$ cat config.mk
export PLATFORM = ihp-sg13g2
export DESIGN_NAME = seq_pattern_gen
export DESIGN_NICKNAME = d
export VERILOG_FILES = /design/src/rtl/seq_gen_pkg.sv /design/src/rtl/seq_shift_reg.sv /design/src/rtl/seq_pattern_gen.sv
export SDC_FILE = /design/constraint.sdc
export NUM_CORES = 1
export LEC_CHECK = 0
export BUFFER_PORTS_ARGS = -buffer_cell sg13g2_buf_2
export CAP_MARGIN = 20
export CORE_UTILIZATION = 35
export DETAILED_ROUTE_END_ITERATION = 6
export SLEW_MARGIN = 20
export SYNTH_ARGS = -nofsm -noshare
export SYNTH_HDL_FRONTEND = slang
export SYNTH_SLANG_ARGS = --single-unit
$ cat constraint.sdc
create_clock -name clk -period 2.1 [get_ports clk]
set_input_delay 0.21 -clock clk [delete_from_list [all_inputs] [get_ports clk]]
set_output_delay 0.21 -clock clk [all_outputs]
set_load 0.01 [all_outputs]
$ cat src/rtl/seq_gen_pkg.sv
// Shared types and helpers for the serial pattern generator.
package seq_gen_pkg;

  localparam int PAT_W_DEF = 8;

  typedef enum logic [1:0] {
    IDLE  = 2'd0,
    SHIFT = 2'd1,
    GAP   = 2'd2
  } seq_gen_state_t;

  // Requested lengths beyond the pattern width send the whole pattern.
  function automatic int clamp_len(input int len, input int max_len);
    int res;
    if (len > max_len) begin
      res = max_len;
    end else begin
      res = len;
    end
    return res;
  endfunction

endpackage

$ cat src/rtl/seq_shift_reg.sv
// Pattern holding register with a bit-index down-counter; presents the selected
// bit registered, and forces it to 0 on cycles where no bit is stepped out.
module seq_shift_reg
  import seq_gen_pkg::*;
#(
  parameter int PAT_W = PAT_W_DEF,
  parameter int LEN_W = $clog2(PAT_W + 1)
) (
  input  logic             clk,
  input  logic             rst,
  input  logic             load,
  input  logic             reload,
  input  logic             advance,
  input  logic [PAT_W-1:0] pat,
  input  logic [LEN_W-1:0] len,
  output logic             cur_bit,
  output logic             last_bit
);

  localparam int IDX_W = (PAT_W > 1) ? $clog2(PAT_W) : 1;

  logic [PAT_W-1:0] pat_r, pat_n_s;
  logic [LEN_W-1:0] len_r, len_n_s;
  logic [IDX_W-1:0] idx_r, idx_n_s;
  logic             step_s;

  // Next pattern/index: load latches new inputs, reload restarts at the MSB.
  always_comb begin
    pat_n_s = pat_r;
    len_n_s = len_r;
    idx_n_s = idx_r;
    step_s  = 1'b0;
    if (load) begin
      pat_n_s = pat;
      len_n_s = len;
      idx_n_s = IDX_W'(len - LEN_W'(1));
      step_s  = 1'b1;
    end else if (reload) begin
      idx_n_s = IDX_W'(len_r - LEN_W'(1));
      step_s  = 1'b1;
    end else if (advance) begin
      idx_n_s = idx_r - IDX_W'(1);
      step_s  = 1'b1;
    end else begin
      step_s  = 1'b0;
    end
  end

  // State and registered bit/last-bit outputs.
  always_ff @(posedge clk or negedge rst) begin
    if (!rst) begin
      pat_r    <= '0;
      len_r    <= '0;
      idx_r    <= '0;
      cur_bit  <= 1'b0;
      last_bit <= 1'b0;
    end else begin
      pat_r    <= pat_n_s;
      len_r    <= len_n_s;
      idx_r    <= idx_n_s;
      cur_bit  <= step_s ? pat_n_s[idx_n_s] : 1'b0;
      last_bit <= (idx_n_s == IDX_W'(0));
    end
  end

endmodule

$ cat src/rtl/seq_pattern_gen.sv
// Serial pattern generator: streams a latched pattern MSB-first, repeated a
// programmable number of times with an optional idle gap between repetitions.
module seq_pattern_gen
  import seq_gen_pkg::*;
#(
  parameter int PAT_W = PAT_W_DEF,
  parameter int LEN_W = $clog2(PAT_W + 1),
  parameter int CNT_W = 4,
  parameter int GAP_W = 4
) (
  input  logic             clk,
  input  logic             rst,
  input  logic             start,
  input  logic             stop,
  input  logic [PAT_W-1:0] pat,
  input  logic [LEN_W-1:0] len,
  input  logic [CNT_W-1:0] reps,
  input  logic [GAP_W-1:0] gap,
  output logic             x,
  output logic             x_valid,
  output logic             busy,
  output logic             done,
  output logic [CNT_W-1:0] rep_cnt
);

  seq_gen_state_t   state_r, state_n_s;
  logic [CNT_W-1:0] reps_r, reps_n_s, rep_cnt_n_s, rep_inc_s;
  logic [GAP_W-1:0] gap_r, gap_n_s, gap_cnt_r, gap_cnt_n_s;
  logic [LEN_W-1:0] len_c_s;
  logic             load_s, reload_s, advance_s, last_s;
  logic             valid_n_s, busy_n_s, done_n_s;

  assign len_c_s   = LEN_W'(clamp_len(int'(len), PAT_W));
  assign rep_inc_s = rep_cnt + CNT_W'(1);

  seq_shift_reg #(
    .PAT_W(PAT_W),
    .LEN_W(LEN_W)
  ) u_shift (
    .clk     (clk),
    .rst     (rst),
    .load    (load_s),
    .reload  (reload_s),
    .advance (advance_s),
    .pat     (pat),
    .len     (len_c_s),
    .cur_bit (x),
    .last_bit(last_s)
  );

  // Next-state and next-output logic; outputs describe the cycle after the edge.
  always_comb begin
    state_n_s   = state_r;
    reps_n_s    = reps_r;
    gap_n_s     = gap_r;
    gap_cnt_n_s = gap_cnt_r;
    rep_cnt_n_s = rep_cnt;
    valid_n_s   = 1'b0;
    busy_n_s    = 1'b0;
    done_n_s    = 1'b0;
    load_s      = 1'b0;
    reload_s    = 1'b0;
    advance_s   = 1'b0;
    case (state_r)
      IDLE: begin
        if (start && !stop && (len != LEN_W'(0))) begin
          state_n_s   = SHIFT;
          reps_n_s    = reps;
          gap_n_s     = gap;
          rep_cnt_n_s = CNT_W'(0);
          load_s      = 1'b1;
          valid_n_s   = 1'b1;
          busy_n_s    = 1'b1;
        end else begin
          state_n_s   = IDLE;
        end
      end
      SHIFT: begin
        if (stop) begin
          state_n_s = IDLE;
        end else if (!last_s) begin
          advance_s = 1'b1;
          valid_n_s = 1'b1;
          busy_n_s  = 1'b1;
        end else begin
          rep_cnt_n_s = rep_inc_s;
          if ((reps_r != CNT_W'(0)) && (rep_inc_s == reps_r)) begin
            state_n_s = IDLE;
            done_n_s  = 1'b1;
          end else if (gap_r != GAP_W'(0)) begin
            state_n_s   = GAP;
            gap_cnt_n_s = gap_r;
            busy_n_s    = 1'b1;
          end else begin
            reload_s  = 1'b1;
            valid_n_s = 1'b1;
            busy_n_s  = 1'b1;
          end
        end
      end
      GAP: begin
        if (stop) begin
          state_n_s = IDLE;
        end else if (gap_cnt_r == GAP_W'(1)) begin
          state_n_s = SHIFT;
          reload_s  = 1'b1;
          valid_n_s = 1'b1;
          busy_n_s  = 1'b1;
        end else begin
          gap_cnt_n_s = gap_cnt_r - GAP_W'(1);
          busy_n_s    = 1'b1;
        end
      end
      default: begin
        state_n_s = IDLE;
      end
    endcase
  end

  // FSM, counters and registered status outputs.
  always_ff @(posedge clk or negedge rst) begin
    if (!rst) begin
      state_r   <= IDLE;
      reps_r    <= '0;
      gap_r     <= '0;
      gap_cnt_r <= '0;
      rep_cnt   <= '0;
      x_valid   <= 1'b0;
      busy      <= 1'b0;
      done      <= 1'b0;
    end else begin
      state_r   <= state_n_s;
      reps_r    <= reps_n_s;
      gap_r     <= gap_n_s;
      gap_cnt_r <= gap_cnt_n_s;
      rep_cnt   <= rep_cnt_n_s;
      x_valid   <= valid_n_s;
      busy      <= busy_n_s;
      done      <= done_n_s;
    end
  end

endmodule

==> results of run 1 <==
cell usage in the layout (no fill, tap or decap), types with 2 or more instances in the layout:
cell type / synthesis / routed
sg13g2_nor2_1: 13 / 13
sg13g2_buf_2: 2 / 31
sg13g2_a21oi_2: 2 / 2
sg13g2_buf_4: 0 / 9
sg13g2_o21ai_1: 18 / 18
sg13g2_mux2_1: 22 / 22
sg13g2_nor3_1: 5 / 5
sg13g2_nand2b_1: 9 / 9
sg13g2_dfrbpq_1: 37 / 37
sg13g2_or2_1: 2 / 2
sg13g2_a22oi_1: 4 / 4
sg13g2_nand3_1: 3 / 3
sg13g2_xor2_1: 2 / 2
sg13g2_buf_1: 2 / 10
sg13g2_nor2b_1: 8 / 8
sg13g2_nand2_1: 4 / 4
sg13g2_a21o_1: 2 / 2
sg13g2_nor4_1: 3 / 3
sg13g2_nand3b_1: 4 / 4
sg13g2_xnor2_1: 4 / 4
sg13g2_a21oi_1: 10 / 10
sg13g2_inv_1: 8 / 11
sg13g2_and2_1: 4 / 4
worst register-to-register path, stage delays in order, from the launching register on:
cell and delay, ps:
sg13g2_dfrbpq_1 240, sg13g2_nand2b_1 110, sg13g2_nand4_1 170, sg13g2_and2_1 120
sg13g2_a221oi_1 310, sg13g2_mux2_2 270, sg13g2_nor2_2 90, sg13g2_inv_4 40
sg13g2_mux4_1 110, sg13g2_nand3_1 80, sg13g2_o21ai_1 50
cells by family after synthesis:
group                     count (synthesis)  synth area share (%)
and+or+nand+nor                          63                  17.5
AOI/OAI and AO/OA                        37                  10.8
DFF                                      37                  53.2
muxes                                    24                  13.4
buffers and inverters                    13                  2.56
xor gates and xnor gates                  6                  2.56
registers in the layout, summed over array words and instances (netlist names):
name	flops
done	1
state_r	2
u_shift.last_bit	1
x_valid	1
gap_cnt_r	4
u_shift.idx_r	3
u_shift.pat_r	8
busy	1
u_shift.len_r	3
reps_r	4
gap_r	4
rep_cnt	4
u_shift.cur_bit	1
final timing paths:
kind                                              endpoint  slack, ps                startpoint
worst min register to register    gap_cnt_r[3]$_DFFE_PN0P_        310  gap_cnt_r[3]$_DFFE_PN0P_
worst max register to register   u_shift.cur_bit$_DFF_PN0_        360    rep_cnt[1]$_DFFE_PN0P_
max in group asynchronous       u_shift.idx_r[1]$_DFF_PN0_       1370                       rst
min in group asynchronous             gap_r[0]$_DFFE_PN0P_        210                       rst
worst min-delay path                  gap_r[2]$_DFFE_PN0P_        180                    gap[2]
worst max-delay path             u_shift.cur_bit$_DFF_PN0_        360    rep_cnt[1]$_DFFE_PN0P_
final cells by class:
| cell class | count | area share (%) |
|---|---|---|
| multi-input combinational | 130 | 38.9 |
| clock inverter | 3 | 0.421 |
| sequential | 37 | 46.8 |
| clock buffer | 9 | 3.37 |
| inverter | 9 | 1.40 |
| timing repair buffer | 41 | 9.13 |
where the power goes:
group	total, uW	internal [uW]	switching [uW]
Sequential	1370	1270	107
Clock	315	161	154
Combinational	506	283	223
Total	2200	1710	484
layer usage:
metal / vias to the layer above / global-route usage [%]
Metal1: 760 / -
Metal2: 629 / 11.1
Metal3: 22 / 8.03
Metal4: 0 / 0
Metal5: - / 0
stage by stage:
stage               cell area [um^2]  instances
finish                          3880        229
floorplan                       3410        180
CTS                             3880        229
detailed placement              3730        217
global route                    3880        229
global placement                3730        217
==> flow_summary.toml, run 1 <==
[clock_tree]
clock_tree_from_tritoncts = "built"
cts_buffer_count = 9
clock_latency_ps = 220
clock_path_buffers = 2
cts_post_setup_buffers_inserted = 0
cts.repair.resized = 0
clk_transition_reported_paths_ps = 40
cts_htree_levels = 3
cts.root.buffer_cell = "sg13g2_buf_4"
post_cts_hold_buffer_count = 0
clkSinkCount = 37

[worst_setup_path]
cp_num_buf_inv = 1
critical_path_depth = 10
cpPeakStageDelay_ps = 310
timing.critical_path.fanout_max = 6
critical-path-slowest-cell = "sg13g2_a221oi_1"
required_ps = 2190
timing_worst_setup_path_type = "flip-flop to flip-flop"
crit_path_cell_trace = "nand2b_1, nand4_1, and2_1, a221oi_1, mux2_2, nor2_2, inv_4, mux4_1, nand3_1, o21ai_1"
critical_path.top_delay_family = "simple AND/OR/NAND/NOR gates"
crit_arrival_ps = 1820
worstSetupStartpointType = "flip-flop"
setup.worst_path.end_class = "flip-flop"
r2r.worst_path.cells = 10

[global_route]
grt-ovfl-total = 0
grt_start_max_net_pins = 9
wire_length_of_the_first_global_routing_pass_um = 9140
global_route_usage_over_all_layers_pct = 4.70
number_of_global_route_vias_before_repair = 1514
antenna_found_initial = 0

[logic_synthesis]
yosys_register_bits = 37
ys.warnings.count = 1
yosysTopAreaCellShare_pct = 53.2
sequential_share_of_the_synthesized_area_pct = 53.2
dominantRegCellSynth = "sg13g2_dfrbpq_1"
yosys.area.top_type = "sg13g2_dfrbpq_1"
synth_cell_type_count = 34
synth_nets = 204
synth.avg_cell_area_um2 = 18.9
mappedNetlistArea_mm2 = 0.00341
synthesis.instances = 180
post-synth-top-count-cell = "sg13g2_dfrbpq_1"
synthTopCellsByArea = "sg13g2_dfrbpq_1, sg13g2_mux2_1, sg13g2_o21ai_1"
synth.top_cells.by_count = "sg13g2_dfrbpq_1, sg13g2_mux2_1, sg13g2_o21ai_1, sg13g2_nor2_1, sg13g2_a21oi_1"

[route]
wl_per_cell_um = 24.4
drt-metal2-wl_um = 2860
remaining_drc_errors = 0
routed_wirelength_um = 5580
drtIter0Drc = 103
dr.max_layer_used = "Metal4"
wl_metal3_um = 2660
vias = 1411
drt_pre_antenna_iters = 4
routed_via_density = 6.16
metal4_length_um = 60
drt.antenna.violating_nets = 0

[placement]
routabilityCongestion = 0.479
dpl.hpwl_um = 4340
pre_cts_ws_ps = 378
portBuffers = 31

[timing]
setup_violations = 0
achievable-frequency_mhz = 575
fin_hold_ws_ps = 179
postLayoutSetupSlackWorst_ps = 362
unrepaired_setup_endpoints_after_global_routing = "false"
fin_crit_sh_pct = 82.7
drv_slew = 0
hold_viol_final = 0
period_minus_slack_ps = 1740
fin_tns_setup_ps = 0
number_of_max_fanout_violations_in_the_final_report = 0
slew-limit-headroom_pct = 86.3
max_slew.worst_pin.slew_ps = 344
finClkSkew_ps = 6.57

[finish]
multi_input_comb_area_mm2 = 0.00151
nets = 252
syn2layout_area_growth_pct = 13.7
finalCoreUtilization_pct = 41.7
antennaDiodeCount = 0
num-fill-cells = 588
seqCellArea_mm2 = 0.00181
post_route_cells_drive_above_1_share_pct = 21.0

[floorplan]
row_count = 25
fp.dieW_um = 134
die_span_in_y_um = 134
core_area_mm2 = 0.00930
floorplan.die_area_mm2 = 0.0179
tap-cell-count = 0
top_level_ports = 32
initial_core_util_pct = 36.6

[power_and_ir_drop]
finalPower_uw = 2200
p_per_area_mw_per_mm2 = 566
p_leak_uw = 0.354
worst_ir_drop_vdd_mv = 3.95

[min_path]
worstHoldPathCells = 2
holdCritPathClass = "input pin to flip-flop"

[flow_run]
timing.max_cap.violations = 0

[status]
run_status = "finished, final reports clean"
(Power assumes the default switching activity.)
==> run 2, diff against run 1 <==
- clock period: 2.1 -> 1.7 ns (I/O delays scaled with it)
==> flow_summary.toml, run 2 (synthesized netlist as in run 1, its figures left out) <==
[min_path]
worstHoldPathCells = 2
holdCritPathClass = "input pin to flip-flop"
holdCritStartpoint = "reps[0]"

[worst_setup_path]
crit_arrival_ps = 1690
critPathCapture = "u_shift.cur_bit$_DFF_PN0_"
register_to_register_setup_slack_ps = 110
critical-path-slowest-cell = "sg13g2_dfrbpq_2"
cpPeakStageDelay_ps = 200
timing.critical_path.fanout_max = 5
setup.worst_path.end_class = "flip-flop"
startpoint = "reps_r[3]$_DFFE_PN0P_"
beginning_of_the_worst_register_to_register_path = "reps_r[3]$_DFFE_PN0P_"
critical_path.reg2reg.endpoint = "u_shift.cur_bit$_DFF_PN0_"
r2r.worst_path.cells = 10
crit_path_cell_trace = "xor2_1, mux2_1, a21oi_2, a221oi_1, buf_2, mux2_2, nor2_2, o21ai_1, mux2_1, o21ai_1"
worstSetupStartpointType = "flip-flop"
required_ps = 1790
timing_worst_setup_path_type = "flip-flop to flip-flop"

[floorplan]
die_span_in_y_um = 134
core_area_mm2 = 0.00930
fp.dieW_um = 134
top_level_ports = 32
floorplan.die_area_mm2 = 0.0179
row_count = 25
tap-cell-count = 0
initial_core_util_pct = 36.6

[route]
drt.antenna.violating_nets = 0
drt-metal2-wl_um = 3020
dr.max_layer_used = "Metal4"
drtIter0Drc = 153
remaining_drc_errors = 0
routed_wirelength_um = 5810
vias = 1459
drt_pre_antenna_iters = 4
wl_metal3_um = 2730
wl_per_cell_um = 24.1
routed_via_density = 6.05
metal4_length_um = 60

[timing]
setup_violations = 0
period_minus_slack_ps = 1590
achievable-frequency_mhz = 627
max_slew.worst_pin.slew_ps = 237
fin_crit_sh_pct = 93.8
slew-limit-headroom_pct = 90.6
drv_slew = 0
hold_viol_final = 0
number_of_max_fanout_violations_in_the_final_report = 0
finClkSkew_ps = 4.48

[flow_run]
timing.max_cap.violations = 0

[clock_tree]
clk_transition_reported_paths_ps = 40
clock_path_buffers = 2
clock_latency_ps = 230
clkSinkCount = 37
clock_tree_from_tritoncts = "built"
cts_htree_levels = 3
post_cts_hold_buffer_count = 0
cts.root.buffer_cell = "sg13g2_buf_4"
cts_buffer_count = 9

[finish]
syn2layout_area_growth_pct = 18.0
layout.cells.most_common_list = "sg13g2_buf_2, sg13g2_dfrbpq_1, sg13g2_mux2_1"
antennaDiodeCount = 0
final_cell_count_no_fill = 241
num-fill-cells = 561
layout_commonest_cell = "sg13g2_buf_2"
largest_reg_flops = 8
post_route_cells_drive_above_1_share_pct = 26.6
largest-register = "u_shift.pat_r"
seqCellArea_mm2 = 0.00182
nets = 264
multi_input_comb_area_mm2 = 0.00155

[global_route]
grt-ovfl-total = 0
grt_start_max_net_pins = 9
global_route_usage_over_all_layers_pct = 4.86
antenna_found_initial = 0
wire_length_of_the_first_global_routing_pass_um = 9500
number_of_global_route_vias_before_repair = 1569

[power_and_ir_drop]
p_per_area_mw_per_mm2 = 688
worst_ir_drop_vdd_mv = 5.82
pwr-share-clk_pct = 14.3
power.share.sequential_pct = 61.5
power.share.combinational_pct = 24.2
finalPower_uw = 2770
power.net_switching_uw = 622
power.internal_uw = 2140
power_switching_share_pct = 22.5
p_leak_uw = 0.352

[status]
run_status = "finished, final reports clean"

[placement]
dpl.hpwl_um = 4400
portBuffers = 31
dp_cells = 221
routabilityCongestion = 0.499
==> run 2: layout make-up <==
type                            instances  share of cell area (%)
Clock buffer                            9                    3.25
Inverter                                9                    1.35
Multi-Input combinational cell        130                    38.5
Timing Repair Buffer                   53                    11.1
Sequential cell                        37                    45.4
Clock inverter                          3                   0.406
==> run 2: power groups by stage <==
stage	Sequential, uW	Combinational (uW)	Clock (uW)
after floorplan	1680	481	0
after global placement	1700	632	0
after detailed placement	1710	638	0
after CTS	1690	646	408
after global routing	1730	743	450
final	1700	670	396
==> run 2: metrics by stage <==
| step | setup WS, ps | area, um^2 | hold WS [ps] | TNS, ps | utilization [%] |
|---|---|---|---|---|---|
| 3_5_place_dp | 75.3 | 3760 | 312 | 0 | 40.5 |
| 5_1_grt | -6.85 | 4020 | 104 | -6.85 | 43.2 |
| 6_report | 106 | 4020 | 133 | 0 | 43.2 |
| 4_1_cts | 22.0 | 3910 | 121 | 0 | 42.1 |
| 2_1_floorplan | 196 | 3410 | 267 | 0 | - |
| 3_3_place_gp | 137 | 3760 | 300 | 0 | 40.5 |
==> run 2: worst max-delay path: cells and delay by family (launching register included) <==
kind                   cells  cell delay (ps)
buffers and inverters      1              130
XOR/XNOR                   1              170
AND/OR/NAND/NOR            1               90
flip-flops                 1              200
multiplexers               3              490
AO/OA/AOI/OAI              4              370
==> run 2: worst min-delay path by stage <==
stage | end | slack [ps]
floorplan | busy$_DFF_PN0_ | 270
global placement | gap_cnt_r[3]$_DFFE_PN0P_ | 300
detailed placement | gap_cnt_r[3]$_DFFE_PN0P_ | 310
CTS | reps_r[1]$_DFFE_PN0P_ | 120
global route | reps_r[0]$_DFFE_PN0P_ | 100
finish | reps_r[0]$_DFFE_PN0P_ | 130
==> run 2: repair_timing <==
item,in CTS,in global routing
endpoints found under the setup margin,0,1
gates resized for setup,0,12
setup buffers,0,8
==> run 2: layer usage <==
layer | global-route usage (%) | vias to the layer above
Metal5 | 0 | -
Metal4 | 0 | 0
Metal3 | 7.95 | 10
Metal2 | 12.0 | 665
Metal1 | - | 784
